$ cat config.mk
export PLATFORM = asap7
export DESIGN_NAME = bram_port_arbiter
export DESIGN_NICKNAME = d
export VERILOG_FILES = /design/src/rtl/arb_pkg.sv /design/src/rtl/rr_pick.sv /design/src/rtl/bram_port_arbiter.sv
export SDC_FILE = /design/constraint.sdc
export NUM_CORES = 1
export LEC_CHECK = 0
export ABC_AREA = 1
export BUFFER_PORTS_ARGS = -buffer_cell BUFx2_ASAP7_75t_R
export CAP_MARGIN = 10
export CORE_MARGIN = 1
export CORE_UTILIZATION = 53
export CORNER = TC
export DETAILED_ROUTE_END_ITERATION = 6
export PLACE_DENSITY = 0.86
export RECOVER_POWER = 100
export SLEW_MARGIN = 10
export SYNTH_ARGS = -nofsm -noshare
export SYNTH_HDL_FRONTEND = slang
export SYNTH_HIERARCHICAL = 1
export SYNTH_MINIMUM_KEEP_SIZE = 0
export SYNTH_SLANG_ARGS = --single-unit
export TNS_END_PERCENT = 30
$ cat constraint.sdc
# times in ps, capacitances in fF
create_clock -name clk_i -period 890 [get_ports clk_i]
set_input_delay 44.5 -clock clk_i [delete_from_list [all_inputs] [get_ports clk_i]]
set_output_delay 44.5 -clock clk_i [all_outputs]
set_load 0.5 [all_outputs]
$ cat src/rtl/arb_pkg.sv
// Shared types and helpers for the BRAM port arbiter.
package arb_pkg;

    typedef enum logic {ARB, LOCK} arb_st_t;

    // Index width sized for the largest supported requester count.
    localparam int unsigned N_REQ_MAX = 8;
    localparam int unsigned IDX_W     = $clog2(N_REQ_MAX);

    function automatic logic [IDX_W-1:0] onehot2idx(input logic [N_REQ_MAX-1:0] oh);
        logic [IDX_W-1:0] idx;
        idx = '0;
        for (int i = 0; i < N_REQ_MAX; i++) begin
            if (oh[i]) idx = idx | IDX_W'(i);
        end
        return idx;
    endfunction

endpackage

$ cat src/rtl/rr_pick.sv
// Round-robin pick: rotate requests so ptr sits at bit 0, keep the lowest set bit,
// rotate the winner back into requester order.
module rr_pick
    import arb_pkg::*;
#(
    parameter int N_REQ = 4
) (
    input  logic [N_REQ-1:0] req,
    input  logic [IDX_W-1:0] ptr,
    output logic [N_REQ-1:0] gnt
);

    logic [2*N_REQ-1:0] req_dbl;
    logic [N_REQ-1:0]   rot;
    logic [N_REQ-1:0]   pe;
    logic [2*N_REQ-1:0] unrot;

    assign req_dbl = {req, req};
    assign rot     = N_REQ'(req_dbl >> ptr);
    assign pe      = rot & (~rot + N_REQ'(1));
    assign unrot   = {pe, pe} << ptr;
    assign gnt     = unrot[2*N_REQ-1 -: N_REQ];

endmodule

$ cat src/rtl/bram_port_arbiter.sv
// Round-robin arbiter with per-requester lock in front of one BRAM port;
// registers the winning access and routes read data back with a one-hot valid.
module bram_port_arbiter
    import arb_pkg::*;
#(
    parameter int N_REQ  = 4,
    parameter int MEM_AW = 16,
    parameter int MEM_DW = 16,
    parameter int RD_LAT = 1
) (
    input  logic                    clk_i,
    input  logic                    rst_ni,
    input  logic [N_REQ-1:0]        req_i,
    input  logic [N_REQ-1:0]        we_i,
    input  logic [N_REQ*MEM_AW-1:0] addr_i,
    input  logic [N_REQ*MEM_DW-1:0] dt_i,
    input  logic [N_REQ-1:0]        lock_i,
    output logic [N_REQ-1:0]        gnt_o,
    output logic [N_REQ-1:0]        rd_vld_o,
    output logic [MEM_DW-1:0]       rd_dt_o,
    output logic                    mem_en_o,
    output logic                    mem_we_o,
    output logic [MEM_AW-1:0]       mem_addr_o,
    output logic [MEM_DW-1:0]       mem_dt_o,
    input  logic [MEM_DW-1:0]       mem_dt_i
);

    arb_st_t          st_q, st_d;
    logic [IDX_W-1:0] ptr_q, ptr_d;
    logic [IDX_W-1:0] owner_q, owner_d;

    logic [N_REQ-1:0]  pick_gnt;
    logic [N_REQ-1:0]  own_oh;
    logic              own_req;
    logic              acc;
    logic              acc_lock;
    logic              acc_we;
    logic [IDX_W-1:0]  acc_idx;
    logic [MEM_AW-1:0] acc_addr;
    logic [MEM_DW-1:0] acc_dt;

    // Stage 0 lines up with mem_en_o, stage RD_LAT with mem_dt_i.
    logic [N_REQ-1:0] tag_q [0:RD_LAT];

    function automatic logic [IDX_W-1:0] inc_idx(input logic [IDX_W-1:0] i);
        return (i == IDX_W'(N_REQ-1)) ? '0 : i + IDX_W'(1);
    endfunction

    rr_pick #(.N_REQ(N_REQ)) u_pick (
        .req (req_i),
        .ptr (ptr_q),
        .gnt (pick_gnt)
    );

    assign own_oh   = N_REQ'(1) << owner_q;
    assign own_req  = |(req_i & own_oh);
    assign gnt_o    = (st_q == LOCK) ? (own_req ? own_oh : '0) : pick_gnt;
    assign acc      = |(req_i & gnt_o);
    assign acc_lock = |(lock_i & gnt_o);
    assign acc_idx  = onehot2idx(N_REQ_MAX'(gnt_o));

    // NOTE: every output of a combinational block gets a default first so no path infers a latch.
    always_comb begin
        acc_we   = 1'b0;
        acc_addr = '0;
        acc_dt   = '0;
        for (int k = 0; k < N_REQ; k++) begin
            if (gnt_o[k]) begin
                acc_we   = acc_we | we_i[k];
                acc_addr = acc_addr | addr_i[k*MEM_AW +: MEM_AW];
                acc_dt   = acc_dt | dt_i[k*MEM_DW +: MEM_DW];
            end
        end
    end

    always_comb begin
        st_d    = st_q;
        ptr_d   = ptr_q;
        owner_d = owner_q;
        case (st_q)
            ARB: begin
                if (acc) begin
                    if (acc_lock) begin
                        owner_d = acc_idx;
                        st_d    = LOCK;
                    end else begin
                        ptr_d = inc_idx(acc_idx);
                    end
                end
            end
            LOCK: begin
                // Dropping the request or a final unlocked access both hand the port back.
                if (!own_req || !acc_lock) begin
                    ptr_d = inc_idx(owner_q);
                    st_d  = ARB;
                end
            end
            default: st_d = ARB;
        endcase
    end

    // NOTE: sequential state uses non-blocking assignments so every flop samples pre-edge values.
    always_ff @(posedge clk_i or negedge rst_ni) begin
        if (!rst_ni) begin
            st_q    <= ARB;
            ptr_q   <= '0;
            owner_q <= '0;
        end else begin
            st_q    <= st_d;
            ptr_q   <= ptr_d;
            owner_q <= owner_d;
        end
    end

    always_ff @(posedge clk_i or negedge rst_ni) begin
        if (!rst_ni) begin
            mem_en_o   <= 1'b0;
            mem_we_o   <= 1'b0;
            mem_addr_o <= '0;
            mem_dt_o   <= '0;
        end else begin
            mem_en_o <= acc;
            mem_we_o <= acc & acc_we;
            if (acc) begin
                mem_addr_o <= acc_addr;
                mem_dt_o   <= acc_dt;
            end
        end
    end

    // NOTE: the tag array is reset (unlike a RAM) so in-flight reads are dropped on reset.
    always_ff @(posedge clk_i or negedge rst_ni) begin
        if (!rst_ni) begin
            for (int i = 0; i <= RD_LAT; i++) tag_q[i] <= '0;
            rd_vld_o <= '0;
            rd_dt_o  <= '0;
        end else begin
            tag_q[0] <= (acc && !acc_we) ? gnt_o : '0;
            for (int i = 1; i <= RD_LAT; i++) tag_q[i] <= tag_q[i-1];
            rd_vld_o <= tag_q[RD_LAT];
            rd_dt_o  <= mem_dt_i;
        end
    end

endmodule

# Word-level counts from Yosys, hierarchy flattened
# Index checks and enable logic that the tools add are counted.
# W data, S select, Z words.
[word_totals]
regBits = 69
out_inout_bits = 58
wordCells = 76
[op_classes]
addsub = 3
eq_ne = 5
n_shift = 3
mux = 28
bitwise = 16
n_reduce_logical = 10
[op_table]
columns = ["operator", "n"]
rows = [
  ["$mux W16", 8],
  ["$or A16 B16 Y16", 6],
  ["$and A4 B4 Y4", 4],
  ["$mux W3", 5],
  ["$mux W4", 3],
  ["$reduce_or A4 Y1", 3],
  ["$mux W1", 8],
  ["$shl A8 B3 Y8", 1],
  ["$shr A8 B3 Y4", 1],
  ["$pmux W3 S2", 1],
  ["$reduce_and A3 Y1", 2],
  ["$add A4 B1 Y4 const B", 1],
  ["$mux W2", 2],
  ["$ne A2 B2 Y1 const B", 2],
  ["$not A4 Y4", 1],
  ["$shl A1 B3 Y4 const A", 1],
  ["$add A2 B1 Y3 const B", 1],
  ["$add A3 B1 Y3 const B", 1],
  ["$eq A3 B2 Y1 const B", 1],
  ["$logic_not A1 Y1", 3],
  ["$or A1 B1 Y1", 3],
  ["$eq A2 B2 Y1 const B", 1],
  ["$ne A2 B1 Y1 const B", 1],
  ["$pmux W1 S2", 1],
  ["4 further kinds", 4],
]

# Logic depth before layout (Yosys ltp)
# Gate-level depths: netlist (run 1).
[logic_depth]
word_depth = 16
ltp_mapped = 19
depth_no_buf = 18

# Cells and area by module
# Netlist (run 1), hierarchy kept.
[modules_own_cells]
columns = ["mod", "instances", "cells_each", "area_per_inst_um2"]
rows = [
  ["bram_port_arbiter", 1, 372, 54.588],
  ["rr_pick", 1, 48, 5.584],
]

# Worst setup path after synthesis (run 1)
# Ideal clock, no wire load.
[synth_timing]
path_type = "reg2reg"
from = "register ptr_q[0]"
to = "register mem_addr_o[0]"
setup_ps = 26.9
arrival_time_ps = 418.8
path_slack_ps = 444.2
stages_incl_launch_ff = 20
path_buffers = 3
path_cell_list = "DFFASRHQNx1 -> INVx1 -> BUFx12f -> INVx11 -> NAND2x1 -> AOI21x1 -> NOR2x2 -> INVx2 -> NAND2x1 -> OAI21x1 -> NOR2x1 -> AOI21x1 -> AND2x2 -> AOI21x1 -> NOR2x1 -> NOR2x1 -> NAND2x2 -> BUFx6f -> BUFx6f -> OAI21x1"
[synth_rtl]
columns = ["item", "line_no", "rtl"]
rows = [
  ["start, declared", "bram_port_arbiter.sv:29", "logic [IDX_W-1:0] ptr_q, ptr_d;"],
  ["start signal, assigned", "bram_port_arbiter.sv:110", "ptr_q <= ptr_d;"],
  ["$shr A8 B3 Y4", "rr_pick.sv:19", "assign rot = N_REQ'(req_dbl >> ptr);"],
  ["$not A4 Y4", "rr_pick.sv:20", "assign pe = rot & (~rot + N_REQ'(1));"],
  ["$add A4 B1 Y4", "rr_pick.sv:20", ""],
  ["$and A4 B4 Y4", "rr_pick.sv:20", ""],
  ["$shl A8 B3 Y8 (*)", "rr_pick.sv:21", "assign unrot = {pe, pe} << ptr;"],
  ["via pick_gnt[3]", "bram_port_arbiter.sv:32", "logic [N_REQ-1:0] pick_gnt;"],
  ["$mux W4 (*)", "bram_port_arbiter.sv:57", "assign gnt_o = (st_q == LOCK) ? (own_req ? own_oh : '0) : pick_gnt;"],
  ["$and A4 B4 Y4", "bram_port_arbiter.sv:58", "assign acc = |(req_i & gnt_o);"],
  ["$reduce_or A4 Y1", "bram_port_arbiter.sv:58", ""],
  ["end signal, assigned", "bram_port_arbiter.sv:125", "mem_addr_o <= acc_addr;"],
  ["end, declared", "bram_port_arbiter.sv:23", "output logic [MEM_AW-1:0] mem_addr_o,"],
]
# Mark *: on every way through the listed nets, which the timed path passes. The rest lies on a longest branch.
# A chain may end at the register's enable or synchronous reset.

# Worst setup path after layout (run 1)
[layout_timing]
from = "register ptr_q[0]"
to = "register mem_dt_o[1]"
[layout_rtl]
columns = ["item", "line_no", "rtl"]
rows = [
  ["$shr A8 B3 Y4", "rr_pick.sv:19", ""],
  ["$not A4 Y4", "rr_pick.sv:20", ""],
  ["$add A4 B1 Y4", "rr_pick.sv:20", ""],
  ["$and A4 B4 Y4", "rr_pick.sv:20", ""],
  ["$shl A8 B3 Y8 (*)", "rr_pick.sv:21", ""],
  ["via pick_gnt[3]", "bram_port_arbiter.sv:32", ""],
  ["$mux W4 (*)", "bram_port_arbiter.sv:57", ""],
  ["$and A4 B4 Y4", "bram_port_arbiter.sv:58", ""],
  ["$reduce_or A4 Y1", "bram_port_arbiter.sv:58", ""],
  ["end signal, assigned", "bram_port_arbiter.sv:126", "mem_dt_o <= acc_dt;"],
  ["end, declared", "bram_port_arbiter.sv:24", "output logic [MEM_DW-1:0] mem_dt_o,"],
]
# Marked as above.

==> results of run 1 <==
==> layer usage <==
metal / track usage (%) / wire, microns
M5: 4.44 / 100
M3: 23.4 / 731
M2: 24.0 / 450
M6: 0 / 0
M7: 0 / 0
M4: 4.96 / 226
==> metrics by stage <==
stage / instances / util (%) / instance area, sq um
global placement: 758 / 70.8 / 79.0
floorplan: 487 / - / 63.1
detailed placement: 759 / 71.0 / 79.2
CTS: 807 / 74.4 / 82.9
finish: 807 / 74.2 / 82.7
global route: 807 / 74.2 / 82.7
==> timing repair <==
item	in CTS	in global routing
setup buffers	0	0
setup endpoints to repair	0	0
hold buffers	32	0
hold endpoints to repair	16	0
==> worst max-delay path by stage <==
stage / from / endpoint / slack (ps) / cells past startpoint
2_1_floorplan: ptr_q[0] / mem_addr_o[0] / 444 / 19
3_3_place_gp: ptr_q[0] / mem_dt_o[2] / 270 / 17
3_5_place_dp: ptr_q[0] / mem_dt_o[7] / 252 / 17
4_1_cts: ptr_q[0] / mem_dt_o[2] / 245 / 17
5_1_grt: ptr_q[0] / mem_dt_o[2] / 110 / 17
6_report: ptr_q[0] / mem_dt_o[1] / 148 / 17
==> cell type report <==
cell class,instances,share of cell area [%]
multi-input cells,245,34.4
flip-flops and latches,67,30.7
tie cells,69,3.65
clock buffers,11,1.25
well taps,78,2.75
inverters,82,4.60
repair buffers,250,22.1
clock inverters,5,0.511
==> Yosys cell counts (all sizes together) (2+ instances only) <==
cell	n
OAI21	83
INV	82
DFFASRHQN	67
AO22	64
NAND2	33
NOR2	27
BUF	24
AOI21	20
AND2	6
NAND3	6
AOI22	2
==> worst max-delay path, stage by stage, from the launching register on <==
cell and delay [ps]:
DFFASRHQNx1 61, INVx1 83, INVx11 27, NAND2x1 26
AOI21x1 18, NOR2x2 27, NAND2x2 17, OAI21x1 21
NOR2x1 17, AOI21x1 15, AND2x2 26, AOI21x1 26
NOR2x1 20, NOR2x1 20, NAND2x1 174, BUFx6f 85
OAI21x1 28, OAI21x1 12
==> sequential cells by signal (all words and copies together) (netlist names) <==
name and count:
mem_en_o 1, mem_addr_o 16, mem_dt_o 16, st_q 1, owner_q 2, rd_dt_o 16, tag_q 8, mem_we_o 1
ptr_q 2, rd_vld_o 4
==> kinds of logic (layout without fill, tap and decap cells) <==
group / Yosys count / after routing
flip-flops: 67 / 67
XOR/XNOR: 1 / 1
AND/OR/NAND/NOR: 74 / 74
AO/OA/AOI/OAI: 170 / 170
other: 2 / 69
buffers and inverters: 106 / 348
==> out/summary.txt, run 1 <==
Synth Area per Inst - 0.143 sq um
Worst hold path type - input port to flop
Total gr overflow - 0
Failing checks - max-slew violations
Hold_sp - mem_dt_i[9]
CTS root buffer - BUFx2
DR vias/cell - 6.38
Post-synth top area share - 42.2%
Synth top area cells - DFFASRHQNx1, OAI21x1, AO22x1
Simple-gate share of the synthesized area - 12.5%
Total die area - 160 sq um
Num CTS Buffers - 9
Post-layout min period - 742 ps
Ys flop type - DFFASRHQNx1
Fmax - 1350 MHz
Height of the die - 12.7 microns
Startpoint types - flop
DP HPWL - 1200 microns
Worst path required time - 931 ps
Horiz. Die Dim - 12.7 microns
Post-synthesis cell count - 420
Synth area leader - DFFASRHQNx1
Critical path class - flop to flop
WHS - 8.31 ps
Final WL - 1510 microns
XOR/XNOR share of the synthesized area - 0.267%
Post-cts resize count - 0
# port buffers - 215
Synth warn - 33
Final Max Tran Viols - 44
Vias in the first global route - 4999
Rel. slew slack - -34.1%
RR Endpoint - mem_dt_o[1]
Clock Sink Count - 67
Share of post-route cells with drive strength above 1 - 39.4%
Status - finished with violations
Antenna cells - 0
All-layer global routing usage - 11.6%
Largest net degree at the start of global routing - 68
Post-route ant nets - 0
Area Growth Syn to Fin - 37.5%
Final Setup Violations - 0
R2R setup slack - 148 ps
Worst-case hold path end point - rd_dt_o[9]
CP max FO - 37
Max Cap Violations - 0
Drt drc - 0
Worst-path clk slew - 36 ps
FF/Latch Area - 25.4 sq um
Drt pass-1 iters - 3
First-pass GRT wire length - 2400 microns
Async SR Flop Fraction - 100%
Final worst setup slack - 148 ps
Reg2Reg Launch Point - ptr_q[0]
Ports - 216
Unrepaired setup endpoints after global routing - false
Post-synthesis compound-gate area fraction - 34.7%
Initial drt markers - 119
Worst Tran Pin Value - 429 ps
H-tree depth reported by CTS - 3
Most frequent cells in the layout - BUFx2, OAI21x1, INVx1
Synth Register Bits - 67
FP Rows - 39
Worst setup EP type - flop
Pre-CTS setup slack - 252 ps
Most common cell after layout, fill and taps aside - BUFx2
Clock Skews - 5.95 ps
Core area - 111 sq um
Multi-input logic area - 28.5 sq um
Combinational family with the most area after synthesis - compound AO/OA/AOI/OAI gates
Deepest clock path buffer count - 2
Seq/Total Area, Yosys - 42.2%
TNS Setup - 0 ps
Filler instances - 562
Clk Latency, worst-skew pair - 64 ps
Hold depth - 3
DR WL/cell - 1.87 microns
CTS tree - done
Area share of fa/ha/maj cells after synthesis - 0%
Synthesized area - 60.2 sq um
Final period utilization - 83.3%
GPL Wtd Cong - 0.542
Post-layout nets - 882
Crit path DAT - 782 ps
Final hold vios - 0
Yosys cell types - 26
Worst Reg-to-Reg Cells - 17
Via count - 5147
Initial Util - 54.0%
Power of run 1 is left out: the tool's default activity adds up to more than one toggle a clock period on the data nets, which glitch-free logic cannot reach.
==> run 2: changes to the inputs <==
Settings changed: CORE_UTILIZATION 53 to 44, PLACE_DENSITY 0.86 to 0.76.
Clock period 890 ps to 600 ps, I/O delays scaled along.
==> out/summary.txt, run 2 (synthesis gave the netlist of run 1 again) <==
Most common cell after layout, fill and taps aside - BUFx2
FP Rows - 43
Worst hold path type - input port to flop
Fmax - 1790 MHz
Drt pass-1 iters - 4
Final WL - 1580 microns
Horiz. Die Dim - 13.7 microns
Post-CTS Hold Fix Bufs - 48
Post-layout min period - 560 ps
Worst Tran Pin Value - 312 ps
All-layer global routing usage - 10.4%
DR WL/cell - 1.88 microns
Initial drt markers - 73
CTS root buffer - BUFx4
Num CTS Buffers - 9
TNS Setup - 0 ps
M4 wire length - 187 microns
Post-layout nets - 907
Via count - 5210
Hold_sp - dt_i[3]
Largest net degree at the start of global routing - 68
Critical-path cell list - INVx1, INVx3, AOI21x1, NOR2x1, NAND2x1, OAI21x1, NAND2x1, AOI21x1, AND2x2, AOI21x1, INVx1, BUFx2, AO22x1, OAI21x1, BUFx2, OAI21x1
Core area - 135 sq um
Worst path required time - 656 ps
Final hold vios - 0
Drt drc - 0
Slowest CP cell - INVx1
Clock Skews - 3.88 ps
Ports - 216
Total gr overflow - 0
CP max FO - 26
Cell Count, Final, Fillers Out - 840
Height of the die - 13.7 microns
Status - finished, final reports clean
Worst setup EP type - flop
DP HPWL - 1260 microns
Final Max Tran Viols - 0
RR Endpoint - mem_dt_o[4]
Peak per-stage delay on the critical path - 60 ps
Worst-path clk slew - 23 ps
CTS tree - done
Hold depth - 4
R2R setup slack - 40 ps
Final period utilization - 93.3%
Max Cap Violations - 0
Util after Layout - 62.9%
Deepest clock path buffer count - 2
Vias in the first global route - 5024
First-pass GRT wire length - 2480 microns
Most frequent cells in the layout - BUFx2, OAI21x1, INVx1
Area Growth Syn to Fin - 41.6%
Antenna cells - 0
DR vias/cell - 6.20
Startpoint types - flop
Initial Util - 44.4%
Biggest regs - mem_addr_o: 16 flops, mem_dt_o: 16 flops, rd_dt_o: 16 flops
Reg2Reg Launch Point - ptr_q[1]
Clock Sink Count - 67
Post-cts resize count - 0
Total die area - 188 sq um
Critical path class - flop to flop
GPL Wtd Cong - 0.581
Share of post-route cells with drive strength above 1 - 41.1%
Final Setup Violations - 0
# port buffers - 215
# Post-CTS Setup Buffers - 0
Worst Reg-to-Reg Cells - 16
H-tree depth reported by CTS - 3
Crit path DAT - 616 ps
M3 routed WL - 743 microns
Placed Cells - 772
Rel. slew slack - 2.60%
Unrepaired setup endpoints after global routing - false
Worst-case hold path end point - mem_dt_o[3]
Clk Latency, worst-skew pair - 63 ps
Post-route ant nets - 0
M2 wire length - 509 microns
==> run 2: changes by cell type in the layout (fill, tap and decap cells not counted), moves of 2 or more <==
| cell | change |
|---|---|
| BUFx10 | +2 |
| BUFx2 | +12 |
| INVx4 | +2 |
| BUFx4 | +9 |
| BUFx3 | +3 |
==> run 2: cell type report <==
| class | count | area [sq um] |
|---|---|---|
| multi-input cells | 245 | 28.4 |
| clock buffers | 11 | 1.33 |
| clock inverters | 5 | 0.408 |
| tie cells | 69 | 3.02 |
| well taps | 86 | 2.51 |
| repair buffers | 275 | 20.3 |
| inverters | 82 | 3.79 |
| flip-flops and latches | 67 | 25.4 |
| fillers | 692 | 50.2 |
==> run 2: worst max-delay path by stage <==
stage / startpoint / to / depth (start not counted)
finish: ptr_q[1] / mem_dt_o[4] / 16
global route: ptr_q[1] / gnt_o[1] / 12
CTS: ptr_q[1] / mem_addr_o[8] / 17
detailed placement: ptr_q[1] / mem_addr_o[8] / 17
global placement: ptr_q[1] / mem_dt_o[15] / 17
floorplan: ptr_q[0] / mem_addr_o[0] / 19
==> run 2: critical path, delay by kind of cell (launching register included) <==
| kind | cells | cell delay, ps |
|---|---|---|
| AOI/OAI and AO/OA | 7 | 151 |
| buffers and inverters | 5 | 226 |
| DFF | 1 | 58 |
| and+or+nand+nor | 4 | 115 |
==> run 2: metal layers <==
metal / global-route usage (%) / up-vias / share of wire, %
M1: - / 1988 / -
M2: 21.0 / 2662 / 32
M6: 0 / 0 / 0
M4: 4.31 / 141 / 12
M5: 6.19 / 0 / 8.7
M3: 20.0 / 419 / 47
M7: 0 / - / 0
==> run 2: stage by stage <==
step	worst slack, ps	hold slack [ps]	cell area, sq um
floorplan	154	8.84	63.1
global placement	71.5	35.5	79.8
detailed placement	62.1	35.5	79.8
CTS	63.9	2.49	85.1
global route	22.0	0.451	85.2
finish	40.4	5.03	85.2
Power of run 2 is left out for the same reason.
==> run 3: changes to the inputs <==
Settings changed: CORE_UTILIZATION 44 to 49, PLACE_DENSITY 0.76 to 0.8.
Clock period 600 ps to 610 ps, I/O delays scaled along.
==> out/summary.txt, run 3 (synthesis gave the netlist of run 1 again) <==
Drt drc - 0
Initial Util - 50.6%
Post-layout nets - 903
Ports - 216
GPL Wtd Cong - 0.551
H-tree depth reported by CTS - 3
Startpoint types - flop
CTS root buffer - BUFx4
FP Rows - 40
Final period utilization - 92.8%
Drt pass-1 iters - 2
Post-route ant nets - 0
R2R setup slack - 44 ps
Final hold vios - 0
Most common cell after layout, fill and taps aside - BUFx2
Total gr overflow - 0
Worst hold path type - input port to flop
Initial drt markers - 94
Unrepaired setup endpoints after global routing - false
WHS - 4.19 ps
Final WL - 1540 microns
CP max FO - 31
First-pass GRT wire length - 2400 microns
Max Cap Violations - 0
Worst setup EP type - flop
Final Setup Violations - 0
Num CTS Buffers - 9
Critical path class - flop to flop
DP HPWL - 1220 microns
DR vias/cell - 6.31
Crit. Startpoint - ptr_q[0]
Total die area - 171 sq um
Clk Latency, worst-skew pair - 61 ps
Worst path required time - 651 ps
Biggest regs - mem_addr_o: 16 flops, mem_dt_o: 16 flops, rd_dt_o: 16 flops
Antenna cells - 0
# Post-CTS Setup Buffers - 0
Reg2Reg Launch Point - ptr_q[0]
All-layer global routing usage - 10.9%
Most frequent cells in the layout - BUFx2, OAI21x1, INVx1
Worst Tran Pin Value - 311 ps
Crit path DAT - 608 ps
TNS Setup - 0 ps
Fmax - 1770 MHz
Core area - 119 sq um
Final Max Tran Viols - 0
Post-layout min period - 566 ps
Height of the die - 13.1 microns
Via count - 5234
Post-cts resize count - 0
Worst-path clk slew - 23 ps
# port buffers - 215
Filler instances - 625
CTS tree - done
Largest net degree at the start of global routing - 68
Horiz. Die Dim - 13.1 microns
Share of post-route cells with drive strength above 1 - 40.8%
Clock Skews - 3.86 ps
Hold_sp - mem_dt_i[3]
Rel. slew slack - 2.78%
Status - finished, final reports clean
Deepest clock path buffer count - 2
DR WL/cell - 1.85 microns
Area Growth Syn to Fin - 40.6%
Clock Sink Count - 67
Vias in the first global route - 5168
## run 3: stage by stage
step           cell area (sq um)  std cells  setup slack [ps]  util, %
2_1_floorplan               63.1        487               164        -
3_3_place_gp                79.7        767              74.2     67.0
3_5_place_dp                79.7        767              60.5     67.0
4_1_cts                     84.5        826              62.1     71.1
5_1_grt                     84.6        830              23.9     71.1
6_report                    84.6        830              43.9     71.1
## run 3: per-layer routing
metal	up-vias	track usage (%)	routed length (microns)
M1	1980	-	-
M2	2683	23.4	471
M3	455	21.7	705
M4	116	5.31	264
M5	0	3.25	97
M6	0	0	0
M7	-	0	0
## run 3: worst paths after layout
path,endpoint,cells past startpoint
min reg2reg,tag_q[3],1
max in group asynchronous,mem_dt_o[8],2
max,mem_dt_o[13],17
min,rd_dt_o[3],3
min in group asynchronous,rd_dt_o[2],2
max reg2reg,mem_dt_o[13],17
## run 3: critical path, stage by stage (launching register included)
cell and delay [ps]:
DFFASRHQNx1 58, INVx1 63, INVx11 23, NAND2x1 26, OAI21x1 17, OAI21x1 25
NAND2x1 29, OAI21x1 21, NAND2x1 16, AOI21x1 13, AND2x2 25, AOI21x1 25
NOR2x1 19, NOR2x1 23, NAND2x2 56, BUFx6f 53, OAI21x1 24, OAI21x1 11
## run 3: layout make-up
cell class                      instances  area (sq um)  area share [%]
Tap cell                               80          2.33            2.76
Multi-Input combinational cell        245          28.4            33.6
Clock inverter                          5         0.423           0.500
Clock buffer                           11          1.30            1.53
Tie cell                               69          3.02            3.57
Sequential cell                        67          25.4            30.0
Inverter                               82          3.79            4.48
Timing Repair Buffer                  271          19.9            23.6
## run 3: what timing repair did
| action | 4_1_cts | 5_1_grt |
|---|---|---|
| endpoints found under the hold margin | 16 | 4 |
| endpoints found under the setup margin | 0 | 0 |
| hold buffers | 43 | 4 |
Power of run 3 is left out for the same reason.
